--- src/rtl/dsp_engine_sequencer.sv ---
// Runs each unmasked DSP filter engine once per control period, lowest slot
// first, and forwards only the active engine's Mem2 writes to the result memory.
module dsp_engine_sequencer #(
    parameter int unsigned ENGINES  = 2,
    parameter int unsigned ACK_WAIT = 8,
    parameter int unsigned TIMEOUT  = 4095,
    parameter int unsigned ADDR_W   = 9,
    parameter int unsigned DATA_W   = 36
) (
    input  logic                      clk_i,
    input  logic                      rst_i,
    input  logic                      start_i,
    input  logic [ENGINES-1:0]        mask_i,
    input  logic                      clear_i,
    input  logic [ENGINES-1:0]        wip_i,
    output logic [ENGINES-1:0]        enable_o,
    input  logic [ENGINES-1:0]        mem2_we_i,
    input  logic [ENGINES*ADDR_W-1:0] mem2_addr_i,
    input  logic [ENGINES*DATA_W-1:0] mem2_data_i,
    output logic                      mem_we_o,
    output logic [ADDR_W-1:0]         mem_addr_o,
    output logic [DATA_W-1:0]         mem_data_o,
    output logic                      busy_o,
    output logic                      done_o,
    output logic                      overrun_o,
    output logic [ENGINES-1:0]        ack_err_o,
    output logic [ENGINES-1:0]        timeout_o
);
    localparam int unsigned SLOT_W  = $clog2(ENGINES + 1);
    localparam int unsigned CNT_MAX = (ACK_WAIT > TIMEOUT) ? ACK_WAIT : TIMEOUT;
    localparam int unsigned CNT_W   = $clog2(CNT_MAX + 2);

    typedef enum logic [2:0] {
        S_IDLE   = 3'd0,
        S_SELECT = 3'd1,
        S_LAUNCH = 3'd2,
        S_RUN    = 3'd3,
        S_DONE   = 3'd4
    } state_t;

    state_t              r_state;
    state_t              w_state_nxt;
    logic [SLOT_W-1:0]   r_slot;
    logic [SLOT_W-1:0]   w_slot_nxt;
    logic [CNT_W-1:0]    r_cnt;
    logic [CNT_W-1:0]    w_cnt_nxt;
    logic [CNT_W-1:0]    w_cnt_inc;
    logic [ENGINES-1:0]  r_run_mask;
    logic [ENGINES-1:0]  w_mask_nxt;
    logic [ENGINES-1:0]  w_ack_set;
    logic [ENGINES-1:0]  w_to_set;

    logic [ENGINES-1:0]  r_enable;
    logic                r_busy;
    logic                r_done;
    logic                r_overrun;
    logic [ENGINES-1:0]  r_ack_err;
    logic [ENGINES-1:0]  r_timeout;
    logic                r_mem_we;
    logic [ADDR_W-1:0]   r_mem_addr;
    logic [DATA_W-1:0]   r_mem_data;

    logic [ENGINES-1:0]  w_enable_nxt;
    logic                w_busy_nxt;
    logic                w_done_nxt;
    logic                w_overrun_nxt;
    logic [ENGINES-1:0]  w_ack_err_nxt;
    logic [ENGINES-1:0]  w_timeout_nxt;
    logic                w_fwd;
    logic [ADDR_W-1:0]   w_mem_addr_nxt;
    logic [DATA_W-1:0]   w_mem_data_nxt;

    logic [ENGINES-1:0]  w_slot_oh;
    logic                w_sel_mask;
    logic                w_sel_wip;
    logic                w_sel_we;
    logic [ADDR_W-1:0]   w_sel_addr;
    logic [DATA_W-1:0]   w_sel_data;

    // Decode the current slot; slot == ENGINES (end of sweep) selects nothing.
    always_comb begin
        w_slot_oh  = '0;
        w_sel_addr = '0;
        w_sel_data = '0;
        for (int k = 0; k < ENGINES; k++) begin
            if (r_slot == SLOT_W'(k)) begin
                w_slot_oh[k] = 1'b1;
                w_sel_addr   = mem2_addr_i[k*ADDR_W +: ADDR_W];
                w_sel_data   = mem2_data_i[k*DATA_W +: DATA_W];
            end
        end
    end

    assign w_sel_mask = |(r_run_mask & w_slot_oh);
    assign w_sel_wip  = |(wip_i & w_slot_oh);
    assign w_sel_we   = |(mem2_we_i & w_slot_oh);
    assign w_cnt_inc  = r_cnt + CNT_W'(1);

    // State register and sequencing counters.
    always_ff @(posedge clk_i) begin
        if (rst_i) begin
            r_state    <= S_IDLE;
            r_slot     <= '0;
            r_cnt      <= '0;
            r_run_mask <= '0;
        end else begin
            r_state    <= w_state_nxt;
            r_slot     <= w_slot_nxt;
            r_cnt      <= w_cnt_nxt;
            r_run_mask <= w_mask_nxt;
        end
    end

    // Next-state logic; WIP is checked before the counter so a fall on the
    // last allowed cycle is a clean finish, not a timeout.
    always_comb begin
        w_state_nxt = r_state;
        w_slot_nxt  = r_slot;
        w_cnt_nxt   = r_cnt;
        w_mask_nxt  = r_run_mask;
        w_ack_set   = '0;
        w_to_set    = '0;
        case (r_state)
            S_IDLE: begin
                if (start_i) begin
                    w_mask_nxt  = mask_i;
                    w_slot_nxt  = '0;
                    w_state_nxt = S_SELECT;
                end
            end
            S_SELECT: begin
                if (r_slot == SLOT_W'(ENGINES)) begin
                    w_state_nxt = S_DONE;
                end else if (!w_sel_mask) begin
                    w_slot_nxt = r_slot + SLOT_W'(1);
                end else begin
                    w_cnt_nxt   = '0;
                    w_state_nxt = S_LAUNCH;
                end
            end
            S_LAUNCH: begin
                w_cnt_nxt = w_cnt_inc;
                if (w_sel_wip) begin
                    w_cnt_nxt   = '0;
                    w_state_nxt = S_RUN;
                end else if (w_cnt_inc >= CNT_W'(ACK_WAIT)) begin
                    w_ack_set   = w_slot_oh;
                    w_slot_nxt  = r_slot + SLOT_W'(1);
                    w_state_nxt = S_SELECT;
                end
            end
            S_RUN: begin
                w_cnt_nxt = w_cnt_inc;
                if (!w_sel_wip) begin
                    w_slot_nxt  = r_slot + SLOT_W'(1);
                    w_state_nxt = S_SELECT;
                end else if (w_cnt_inc >= CNT_W'(TIMEOUT)) begin
                    w_to_set    = w_slot_oh;
                    w_slot_nxt  = r_slot + SLOT_W'(1);
                    w_state_nxt = S_SELECT;
                end
            end
            S_DONE: begin
                w_state_nxt = S_IDLE;
            end
            default: begin
                w_state_nxt = S_IDLE;
            end
        endcase
    end

    // Output logic: values the output registers take on the coming edge.
    always_comb begin
        w_enable_nxt = '0;
        if (w_state_nxt == S_LAUNCH || w_state_nxt == S_RUN) begin
            w_enable_nxt = w_slot_oh;
        end
        w_busy_nxt = (w_state_nxt == S_SELECT) || (w_state_nxt == S_LAUNCH) ||
                     (w_state_nxt == S_RUN);
        w_done_nxt = (w_state_nxt == S_DONE);

        w_fwd          = ((r_state == S_LAUNCH) || (r_state == S_RUN)) && w_sel_we;
        w_mem_addr_nxt = w_fwd ? w_sel_addr : r_mem_addr;
        w_mem_data_nxt = w_fwd ? w_sel_data : r_mem_data;

        w_overrun_nxt = (r_overrun & ~clear_i) | (start_i & (r_state != S_IDLE));
        w_ack_err_nxt = (r_ack_err & ~{ENGINES{clear_i}}) | w_ack_set;
        w_timeout_nxt = (r_timeout & ~{ENGINES{clear_i}}) | w_to_set;
    end

    // Registered outputs.
    always_ff @(posedge clk_i) begin
        if (rst_i) begin
            r_enable   <= '0;
            r_busy     <= 1'b0;
            r_done     <= 1'b0;
            r_overrun  <= 1'b0;
            r_ack_err  <= '0;
            r_timeout  <= '0;
            r_mem_we   <= 1'b0;
            r_mem_addr <= '0;
            r_mem_data <= '0;
        end else begin
            r_enable   <= w_enable_nxt;
            r_busy     <= w_busy_nxt;
            r_done     <= w_done_nxt;
            r_overrun  <= w_overrun_nxt;
            r_ack_err  <= w_ack_err_nxt;
            r_timeout  <= w_timeout_nxt;
            r_mem_we   <= w_fwd;
            r_mem_addr <= w_mem_addr_nxt;
            r_mem_data <= w_mem_data_nxt;
        end
    end

    assign enable_o   = r_enable;
    assign busy_o     = r_busy;
    assign done_o     = r_done;
    assign overrun_o  = r_overrun;
    assign ack_err_o  = r_ack_err;
    assign timeout_o  = r_timeout;
    assign mem_we_o   = r_mem_we;
    assign mem_addr_o = r_mem_addr;
    assign mem_data_o = r_mem_data;

endmodule

--- config.mk ---
export PLATFORM = asap7
export DESIGN_NAME = dsp_engine_sequencer
export DESIGN_NICKNAME = d
export VERILOG_FILES = /design/src/rtl/dsp_engine_sequencer.sv
export SDC_FILE = /design/constraint.sdc
export NUM_CORES = 1
export LEC_CHECK = 0
export BUFFER_PORTS_ARGS = -buffer_cell BUFx3_ASAP7_75t_R
export CORE_MARGIN = 1
export CORE_UTILIZATION = 47
export CORNER = WC
export DETAILED_ROUTE_END_ITERATION = 8
export HOLD_SLACK_MARGIN = 10.0
export MAX_ROUTING_LAYER = M5
export PLACE_DENSITY = 0.78
export SLEW_MARGIN = 20
export SYNTH_ARGS = -nofsm -noshare
export SYNTH_HDL_FRONTEND = slang
export SYNTH_SLANG_ARGS = --single-unit
--- constraint.sdc ---
# times in ps, capacitances in fF
create_clock -name clk_i -period 617 [get_ports clk_i]
set_clock_uncertainty 15 [all_clocks]
set_input_delay 61.7 -clock clk_i [delete_from_list [all_inputs] [get_ports clk_i]]
set_output_delay 61.7 -clock clk_i [all_outputs]
set_load 3 [all_outputs]
# == Word level (Yosys, flattened, before mapping) ==
# Cells that the tools add are included.
# op_classes
addsub,2
magnitude_cmp,2
eq_ne,16
mux,32
bitwise,13
n_reduce_logical,17
# ops
cell,count
$mux 36,2
$mux 13,3
$pmux 13 s3,1
$mux 2,13
$mux 3,7
$mux 9,2
$add 13x1->13 const B,1
$ge 13x12->1 const B,1
$ge 13x4->1 const B,1
$eq 3x2->1 const B,4
$ne 2x2->1 const B,6
$pmux 3 s4,1
$and 2x2->2,5
$pmux 2 s4,1
$reduce_or 2->1,4
$reduce_and 7->1,1
$eq 3x1->1 const B,2
$reduce_bool 3->1,2
$logic_or 1x1->1,4
$or 2x2->2,2
$reduce_bool 4->1,1
$eq 3x3->1 const B,1
$logic_not 3->1,1
$ne 3x3->1 const B,1
other kinds (12),15
# word_totals
register_bits,75
input_bits,100
output_inout_bits,55
word_cells,95

# == Depth between registers and ports, before layout ==
# Gate-level depths: netlist (run 1).
# depth
word_depth,11
mapped_depth,11

# == Least setup slack after synthesis (run 1) ==
# OpenSTA, ideal clock, no wires.
# synth_timing
path_kind,reg2reg
from,register r_cnt[0]
to,register r_slot[1]
setup_time_ps,27.3
t_arrival_ps,572.4
required_time_ps,574.7
path_slack_ps,2.3
path_stages_with_launch,11
n_path_buf,2
synth_period_minus_slack_ps,614.7
path_cell_list,DFFHQNx1 OR5x1 BUFx6f OR4x1 XNOR2x2 AND5x1 AND4x1 AO221x1 OR2x2 AO32x1 BUFx3
# synth_between
elab_chain_cells,4
word_cells_on_any_way,6
cone_classes,add/sub: 1; order compare: 2; eq/ne: 2; reduce/logical: 1
# synth_lines
element,line_no,text
"start, declared",45,logic [CNT_W-1:0] r_cnt;
"start signal, assigned",109,r_cnt <= w_cnt_nxt;
$add 13x1->13 *,97,assign w_cnt_inc = r_cnt + CNT_W'(1);
$ge 13x12->1 or $ge 13x4->1 (tied branches),"157, 146",
$ne 3x3->1 (no line) or $ne 2x2->1 (tied branches),--,
$reduce_and 7->1 (no line) *,--,
"end signal, assigned",108,r_slot <= w_slot_nxt;
"end, declared",43,logic [SLOT_W-1:0] r_slot;
# Every way passes the cells marked *; elsewhere a longest branch is shown, timed or not.
# A chain may end at the register's enable or synchronous reset.

# == Worst setup path in the final report (run 1) ==
# layout_timing
from,register r_cnt[1]
to,register r_slot[1]
# Same word-level chain as after synthesis.

==> results of run 1 <==
layout make-up:
| cell class | instances | area, um^2 |
|---|---|---|
| Sequential cell | 74 | 21.61 |
| Timing Repair Buffer | 181 | 15.94 |
| Inverter | 72 | 3.178 |
| Clock buffer | 13 | 1.968 |
| Fill cell | 747 | 50.80 |
| Clock inverter | 2 | 0.1458 |
| Tap cell | 84 | 2.449 |
| Multi-Input combinational cell | 365 | 34.35 |
metrics by stage:
stage | hold slack [ps] | util, % | total power, mW
CTS | 11.52 | 60.52 | 0.3056
floorplan | 79.29 | - | 0.1960
global placement | 81.19 | 58.56 | 0.2185
detailed placement | 80.94 | 58.56 | 0.2194
global route | 11.66 | 61.06 | 0.3149
finish | 13.71 | 61.06 | 0.3060
worst register-to-register path: cells and delay by family, from the launching register on:
family          cells  stage delay [ps]
compound gates      3              131
flops               1               83
buf+inv             1               60
simple gates        5              297
kinds of logic after synthesis:
logic type      Yosys count
simple gates            212
flops                    74
compound gates          148
buf+inv                 117
xor+xnor                  5
cell usage in the layout, fill, tap and decap left out, types with 9 or more instances in the layout:
cell | synthesis | routed
AND2x2 | 63 | 63
AO21x1 | 101 | 101
NAND2x1 | 55 | 55
OR3x1 | 11 | 11
INVx1 | 72 | 70
BUFx2 | 42 | 21
DFFHQNx1 | 74 | 72
BUFx4 | 0 | 9
AND3x1 | 53 | 53
AOI21x1 | 10 | 10
BUFx3 | 1 | 155
OAI22x1 | 10 | 10
OA21x2 | 10 | 10
routing by layer:
| metal | global-route usage [%] | vias up | part of all wire (%) |
|---|---|---|---|
| M7 | - | - | 0 |
| M6 | - | 0 | 0 |
| M5 | 4.340 | 0 | 6.4 |
| M4 | 2.429 | 103 | 8.5 |
| M3 | 18.21 | 303 | 47 |
| M2 | 21.29 | 2631 | 38 |
| M1 | - | 2117 | - |
state kept, by name (all words and copies together), names as in the netlist:
signal      count
mem_data_o     36
r_cnt          13
mem_addr_o      9
r_state         3
ack_err_o       2
enable_o        2
r_run_mask      2
r_slot          2
timeout_o       2
busy_o          1
mem_we_o        1
overrun_o       1
how the worst min path moves through the flow:
stage,startpoint,end,slack [ps],depth (start not counted)
6_report,rst_i,r_cnt[1],14,4
4_1_cts,rst_i,r_cnt[1],12,4
2_1_floorplan,mem_addr_o[0],mem_addr_o[0],79,2
3_5_place_dp,mem_data_o[34],mem_data_o[34],81,2
5_1_grt,rst_i,r_cnt[1],12,4
3_3_place_gp,mem_data_o[18],mem_data_o[18],81,2
power by group:
| part | switching, mW | internal, mW | leakage (nW) | total [mW] |
|---|---|---|---|---|
| Sequential | 0.00475 | 0.124 | 189 | 0.128 |
| Combinational | 0.0404 | 0.0471 | 935 | 0.0884 |
| Clock | 0.0389 | 0.0502 | 39.6 | 0.0891 |
timing repair:
action / in CTS / in global routing
endpoints found under the setup margin: 0 / 1
hold buffers: 6 / 0
setup buffers: 0 / 0
endpoints found under the hold margin: 14 / 0
==> impl_metrics.json, run 1 <==
{
  "tns_ps": 0,
  "synth.cell_area_um2": 62.52,
  "wl_per_cell_um": 1.789,
  "grt_pass1_vias": 4848,
  "wl_m2_um": 542,
  "io_buffers": 154,
  "routabilityCongestion": 0.6236,
  "startpoint": "r_cnt[1]",
  "clock.fmax_ghz": 1.659,
  "coreArea_um2": 130.4,
  "tightest_slew_ps": 208.8,
  "clk_pin_slew_worst_paths_ps": 34,
  "ys.flop_type": "DFFHQNx1",
  "synth-seq-area-share_pct": 34.51,
  "r2r_start": "r_cnt[1]",
  "rsz0062_at_grt": "false",
  "peakVddDrop_v": 0.001578,
  "cts_max_level": 3,
  "r2r_setup_slack_ps": 14,
  "clock_path_buffers": 2,
  "yosys_warnings": 1,
  "die_w_um": 13.53,
  "fp-row-count": 42,
  "finalSetupViolations": 0,
  "pre_cts_ws_ps": 26.02,
  "die_area_um2": 183.1,
  "min_path_type": "input port to flop",
  "synth_area_leader_cell": "DFFHQNx1",
  "p_per_area_nw_per_um2": 3842,
  "p_leak_nw": 1163,
  "drive_above_1_share_pct": 41.02,
  "status": "complete, no violations",
  "wl_m3_um": 661,
  "ioPinCount": 155,
  "wl_m4_um": 120,
  "cp.arrival_ps": 662,
  "grt_pass1_wl_mm": 2.246,
  "synthXorXnorAreaFrac_pct": 1.306,
  "slowest_delay_ps": 106,
  "vias_per_cell": 6.516,
  "initial_core_util_pct": 47.93,
  "synth-simple-area-share_pct": 30.32,
  "r2r-end": "r_slot[1]",
  "place_area_um2": 76.38,
  "cts_resized": 0,
  "numCtsBuffers": 9,
  "crit_chain": "OR5x1, BUFx2, OR3x1, OA211x2, AND5x1, AND4x1, AOI21x1, AND4x1, AO32x1",
  "antenna_cells": 0,
  "path_class": "flop to flop",
  "synthAdderAreaFrac_pct": 0,
  "synth_comb_area_leader": "simple AND/OR/NAND/NOR gates",
  "drt-total-wl_mm": 1.415,
  "nets": 803,
  "drt-initial-drc-count": 88,
  "finalCriticalPeriod_ps": 602.9,
  "dp_hpwl_mm": 1.047,
  "critPathTopFamily": "simple AND/OR/NAND/NOR gates",
  "start_kind": "flop",
  "clock-sinks": 74,
  "track_usage_pct": 12.31,
  "async_reset_ff_share_pct": 0,
  "fin_cells": 791,
  "post_synth.cell_area_avg_um2": 0.1124,
  "place_inst": 766,
  "path_buf_inv": 1,
  "cts_tree": "done",
  "yosysMostFrequentCell": "AO21x1",
  "synthCells": 556,
  "cap_violations": 0,
  "hold_viol": 0,
  "drc_errors": 0,
  "relSlewSlack_pct": 34.76,
  "first_pass_iters": 3,
  "cp-end-kind": "flop",
  "syn2layout_area_growth_pct": 27.38,
  "synth_compound_area_share_pct": 23.32,
  "cp-endpoint": "r_slot[1]",
  "worst_ep_required_time_ps": 676,
  "ff2ff_path_depth": 9,
  "clk_latency_ps": 92,
  "syn_nets": 656,
  "grt_start_max_net_pins": 60,
  "drv_slew": 0,
  "synth.distinct_cells": 28,
  "cts-root-buf": "BUFx4",
  "crit_fanout": 6,
  "synth_area_leaders": "DFFHQNx1, AO21x1, AND2x2",
  "vias": 5154,
  "yosys-top-cells-count": "AO21x1, DFFHQNx1, INVx1, AND2x2, NAND2x1",
  "cpMostUsedCell": "AND4x1",
  "crit_slowest_cell": "OR5x1",
  "fin_crit_sh_pct": 97.71,
  "grt_overflow_total": 0,
  "synth_top_area_share_pct": 34.51,
  "synth-seq-cells": 74,
  "die_height_um": 13.53,
  "timing.final.ws_setup_ps": 14.12,
  "postLayoutCellArea_um2": 79.64,
  "detail-route-antenna-nets": 0,
  "cp.depth": 9
}
(Power assumes the default switching activity.)
==> run 2: changes to the inputs <==
--- a/config.mk
+++ b/config.mk
@@ -5,14 +5,17 @@
 export SDC_FILE = /design/constraint.sdc
 export NUM_CORES = 1
 export LEC_CHECK = 0
+export ABC_AREA = 1
 export BUFFER_PORTS_ARGS = -buffer_cell BUFx3_ASAP7_75t_R
+export CELL_PAD_IN_SITES_DETAIL_PLACEMENT = 0
+export CELL_PAD_IN_SITES_GLOBAL_PLACEMENT = 1
 export CORE_MARGIN = 1
-export CORE_UTILIZATION = 47
+export CORE_UTILIZATION = 40
 export CORNER = WC
 export DETAILED_ROUTE_END_ITERATION = 8
 export HOLD_SLACK_MARGIN = 10.0
 export MAX_ROUTING_LAYER = M5
-export PLACE_DENSITY = 0.78
+export PLACE_DENSITY_LB_ADDON = 0.1
 export SLEW_MARGIN = 20
 export SYNTH_ARGS = -nofsm -noshare
 export SYNTH_HDL_FRONTEND = slang
==> constraint.sdc (replaced) <==
# times in ps, capacitances in fF
create_clock -name clk_i -period 580 [get_ports clk_i]
set_clock_uncertainty 15 [all_clocks]
set_input_delay 58 -clock clk_i [delete_from_list [all_inputs] [get_ports clk_i]]
set_output_delay 58 -clock clk_i [all_outputs]
set_load 3 [all_outputs]
==> impl_metrics.json, run 2 <==
{
  "drive_above_1_share_pct": 46.57,
  "syn2layout_area_growth_pct": 22.81,
  "fin_crit_sh_pct": 95.87,
  "syn_nets": 599,
  "timing.final.ws_setup_ps": 23.94,
  "synthCells": 499,
  "die_w_um": 14.34,
  "die_area_um2": 205.6,
  "clock_path_buffers": 2,
  "ff2ff_path_depth": 12,
  "grt_pass1_vias": 4407,
  "multi_input_area_um2": 29.58,
  "largest_reg_flops": 36,
  "r2r_start": "r_cnt[3]",
  "path_class": "flop to flop",
  "postLayoutCellArea_um2": 74.81,
  "layout_common_cells": "BUFx3, INVx1, DFFHQNx1",
  "final_common_cell": "BUFx3",
  "min_path_cells": 4,
  "die_height_um": 14.34,
  "grt_overflow_total": 0,
  "drv_slew": 0,
  "total_power_mw": 0.3108,
  "yosysMostFrequentCell": "INVx1",
  "io_buffers": 154,
  "grt_pass1_wl_mm": 2.176,
  "hold_viol": 0,
  "cts_max_level": 3,
  "clk_latency_ps": 92,
  "ioPinCount": 155,
  "cts_tree": "done",
  "tightest_slew_ps": 235.2,
  "clock-sinks": 74,
  "post_synth.cell_area_avg_um2": 0.1221,
  "wl_per_cell_um": 1.920,
  "clock.fmax_ghz": 1.798,
  "ys.flop_type": "DFFHQNx1",
  "grt_start_max_net_pins": 47,
  "finalCriticalPeriod_ps": 556.1,
  "cp.arrival_ps": 632,
  "dp_hpwl_mm": 1.002,
  "drc_errors": 0,
  "synth_top_area_share_pct": 35.42,
  "yosys-top-cells-count": "INVx1, BUFx2, DFFHQNx1, OA211x2, AO221x1",
  "hold_start": "mask_i[1]",
  "cp-end-kind": "flop",
  "yosys_warnings": 1,
  "finalSetupViolations": 0,
  "vias": 4677,
  "min_path_type": "input port to flop",
  "cts-root-buf": "BUFx4",
  "synth.cell_area_um2": 60.92,
  "status": "complete, no violations",
  "peakVddDrop_v": 0.001476,
  "clk_pin_slew_worst_paths_ps": 36,
  "fill_cells": 798,
  "routabilityCongestion": 0.6244,
  "numCtsBuffers": 9,
  "place_area_um2": 72.00,
  "synth.distinct_cells": 32,
  "initial_core_util_pct": 40.72,
  "p_per_area_nw_per_um2": 4154,
  "wl_m2_um": 595,
  "synth-seq-area-share_pct": 35.42,
  "wl_m4_um": 131,
  "startpoint": "r_cnt[3]",
  "register_area_um2": 21.58,
  "nets": 708,
  "worst_ep_required_time_ps": 656,
  "detail-route-antenna-nets": 0,
  "rsz0062_at_grt": "false",
  "start_kind": "flop",
  "fp-row-count": 45,
  "drt-total-wl_mm": 1.348,
  "synth-seq-cells": 74,
  "wl_m3_um": 546,
  "top_layer": "M5",
  "drt-initial-drc-count": 153,
  "vias_per_cell": 6.662,
  "p_leak_nw": 1048,
  "antenna_cells": 0,
  "first_pass_iters": 4,
  "synth_area_leader_cell": "DFFHQNx1",
  "track_usage_pct": 10.52,
  "coreArea_um2": 149.6,
  "pre_cts_ws_ps": 27.40,
  "crit_fanout": 6,
  "tns_ps": 0,
  "cap_violations": 0,
  "relSlewSlack_pct": 26.50,
  "synth_area_leaders": "DFFHQNx1, AO221x1, OA211x2",
  "async_reset_ff_share_pct": 0
}
## run 2: cell count changes in the layout (fill, tap and decap cells not counted), sizes merged, moves of 7 or more
| cell | previous run | this run |
|---|---|---|
| AND2 | 63 | 21 |
| BUF | 194 | 186 |
| AO22 | 0 | 9 |
| OAI22 | 10 | 1 |
| OA211 | 7 | 49 |
| AO21 | 101 | 9 |
| NAND2 | 55 | 29 |
| OR3 | 11 | 2 |
| AO221 | 1 | 45 |
| XOR2 | 1 | 8 |
| INV | 74 | 98 |
| OA21 | 10 | 3 |
| NOR2 | 7 | 33 |
| AND3 | 53 | 10 |
## run 2: cell families (layout without fill, tap and decap cells)
kind of cell,after synthesis,in the layout,share of synthesized area (%)
flops,74,74,35.42
xor+xnor,8,8,2.154
buf+inv,171,284,16.11
compound gates,137,137,28.22
simple gates,109,109,18.09
## run 2: final cells by class
type	count	share of cell area (%)
multi-input combinational	254	39.54
sequential	74	28.84
timing repair buffer	174	20.05
inverter	95	5.652
tap	90	3.508
clock buffer	12	2.066
clock inverter	3	0.3313
## run 2: stage by stage
| step | util, % | hold WS [ps] | instances |
|---|---|---|---|
| 2_1_floorplan | - | 34.32 | 499 |
| 3_3_place_gp | 48.13 | 63.56 | 674 |
| 3_5_place_dp | 48.13 | 64.41 | 674 |
| 4_1_cts | 49.72 | 15.85 | 697 |
| 5_1_grt | 50.01 | 12.75 | 702 |
| 6_report | 50.01 | 20.58 | 702 |
## run 2: timing repair
| action | 4_1_cts | 5_1_grt |
|---|---|---|
| setup endpoints to repair | 0 | 1 |
| resized for setup | 0 | 1 |
| hold buffers | 8 | 0 |
| setup buffers | 0 | 5 |
| hold endpoints to repair | 6 | 0 |
## run 2: critical path, stage by stage (launching register included)
cell and delay [ps]:
DFFHQNx1 119, NOR2x2 45, NAND3x2 51, NOR3x1 39, XOR2x2 68, INVx2 23
NAND2x2 21, NOR2x2 24, OAI21x1 43, INVx2 26, OAI21x1 26, AOI21x1 20
BUFx2 31
## run 2: worst paths after layout
kind                            slack [ps]             end
worst max-delay path                    24       r_slot[0]
worst min-delay path                    21   r_run_mask[1]
worst max register to register          24       r_slot[0]
worst min register to register          99  mem_data_o[23]
## run 2: layer usage
metal | up-vias | GRT usage [%]
M1 | 1861 | -
M3 | 334 | 13.57
M2 | 2395 | 20.25
M7 | - | -
M5 | 0 | 3.511
M4 | 87 | 2.646
M6 | 0 | -
## run 2: power by group
group | total, mW | leakage [nW] | switching [mW] | internal [mW]
clock network | 0.0829 | 31.5 | 0.0417 | 0.0411
registers | 0.139 | 189 | 0.00368 | 0.135
logic | 0.0887 | 827 | 0.0480 | 0.0400
total | 0.311 | 1050 | 0.0933 | 0.216
==> run 3: changes to the inputs <==
--- a/config.mk
+++ b/config.mk
@@ -16,6 +16,7 @@
 export HOLD_SLACK_MARGIN = 10.0
 export MAX_ROUTING_LAYER = M5
 export PLACE_DENSITY_LB_ADDON = 0.1
+export SETUP_SLACK_MARGIN = 50.0
 export SLEW_MARGIN = 20
 export SYNTH_ARGS = -nofsm -noshare
 export SYNTH_HDL_FRONTEND = slang
==> impl_metrics.json, run 3 (same netlist as run 2, synthesis figures left out) <==
{
  "drv_slew": 0,
  "place_inst": 674,
  "die_area_um2": 205.6,
  "detail-route-antenna-nets": 0,
  "crit_fanout": 6,
  "fin_cells": 713,
  "timing.final.ws_setup_ps": 51.21,
  "nets": 719,
  "cp-end-kind": "flop",
  "cts_max_level": 3,
  "cp.arrival_ps": 586,
  "place_area_um2": 72.00,
  "wl_per_cell_um": 1.902,
  "grt_start_max_net_pins": 47,
  "numCtsBuffers": 9,
  "multi_input_area_um2": 29.58,
  "fin_hold_ws_ps": 20.55,
  "largest_reg_flops": 36,
  "register_area_um2": 21.58,
  "routabilityCongestion": 0.6244,
  "fill_cells": 809,
  "syn2layout_area_growth_pct": 24.27,
  "fin_crit_sh_pct": 91.17,
  "switching_power_mw": 0.09336,
  "antenna_cells": 0,
  "fp-row-count": 45,
  "path_class": "flop to flop",
  "clk_pin_slew_worst_paths_ps": 36,
  "start_kind": "flop",
  "top_layer": "M5",
  "final_common_cell": "BUFx3",
  "tns_ps": 0,
  "grt_pass1_vias": 4422,
  "wl_m4_um": 120,
  "pre_cts_ws_ps": 27.40,
  "coreArea_um2": 149.6,
  "p_sw_share_pct": 30.08,
  "clock-sinks": 74,
  "initial_core_util_pct": 40.72,
  "layout_common_cells": "BUFx3, INVx1, DFFHQNx1",
  "grt_pass1_wl_mm": 2.183,
  "wl_m2_um": 609,
  "io_buffers": 154,
  "intPower_mw": 0.2160,
  "cts-root-buf": "BUFx4",
  "finalSetupViolations": 0,
  "die_w_um": 14.34,
  "finalCriticalPeriod_ps": 528.8,
  "drt-total-wl_mm": 1.356,
  "clk_latency_ps": 93,
  "postLayoutCellArea_um2": 75.70,
  "min_path_type": "input port to flop",
  "die_height_um": 14.34,
  "combPwrFrac_pct": 28.5,
  "vias_per_cell": 6.553,
  "drc_errors": 0,
  "peakVddDrop_v": 0.001475,
  "post-route-util_pct": 50.60,
  "seqPwrFrac_pct": 44.8,
  "dp_hpwl_mm": 1.002,
  "drt-initial-drc-count": 161,
  "grt_overflow_total": 0,
  "power.clock.fraction_pct": 26.7,
  "tightest_slew_ps": 232.0,
  "track_usage_pct": 10.55,
  "vias": 4672,
  "drive_above_1_share_pct": 47.83,
  "hold_viol": 0,
  "first_pass_iters": 5,
  "ioPinCount": 155,
  "p_leak_nw": 1073,
  "cts_tree": "done",
  "wl_m3_um": 552,
  "relSlewSlack_pct": 27.50,
  "clock.fmax_ghz": 1.891,
  "total_power_mw": 0.3104,
  "status": "complete, no violations",
  "worst_ep_required_time_ps": 637,
  "p_per_area_nw_per_um2": 4100,
  "cap_violations": 0,
  "clock_path_buffers": 2,
  "rsz0062_at_grt": "true"
}
-- run 3: layout make-up --
class | instances | area share [%]
clock inverter | 3 | 0.3274
tap | 90 | 3.467
clock buffer | 12 | 2.042
sequential | 74 | 28.51
multi-input combinational | 254 | 39.08
timing repair buffer | 185 | 20.96
inverter | 95 | 5.624
-- run 3: path summary, 6_finish.rpt --
check	startpoint	end	slack, ps	cells after the start
min reg2reg	mem_data_o[23]	mem_data_o[23]	99	2
max	r_cnt[3]	busy_o	51	11
max reg2reg	r_cnt[3]	busy_o	51	11
min	mask_i[1]	r_run_mask[1]	21	4
-- run 3: critical path, stage by stage, from the launching register on --
cell and delay [ps]:
DFFHQNx1 112, NOR2x2 45, NAND3x2 47, BUFx3 40, XOR2x2 41, NAND2x1 19
NOR2x1 25, NAND2x2 26, NOR2x2 24, OAI21x1 47, AND2x4 43, AO21x2 24
-- run 3: repair_timing --
item | in CTS | in global routing
setup endpoints to repair | 6 | 29
hold buffers | 7 | 0
setup buffers | 3 | 14
pin swaps | 2 | 12
endpoints found under the hold margin | 6 | 0
gates resized for setup | 0 | 5
-- run 3: power groups by stage --
stage          clock network (mW)  logic, mW  registers [mW]
6_report                   0.0829     0.0884           0.139
5_1_grt                    0.0889     0.0932           0.139
4_1_cts                    0.0848     0.0886           0.139
3_5_place_dp                    0     0.0873           0.144
3_3_place_gp                    0     0.0870           0.144
2_1_floorplan                   0     0.0658           0.144
-- run 3: metal layers --
layer  global-route usage, %  vias up
M1                         -     1885
M2                     20.29     2388
M3                     13.64      316
M4                     2.646       83
M5                     3.511        0
M6                         -        0
M7                         -        -
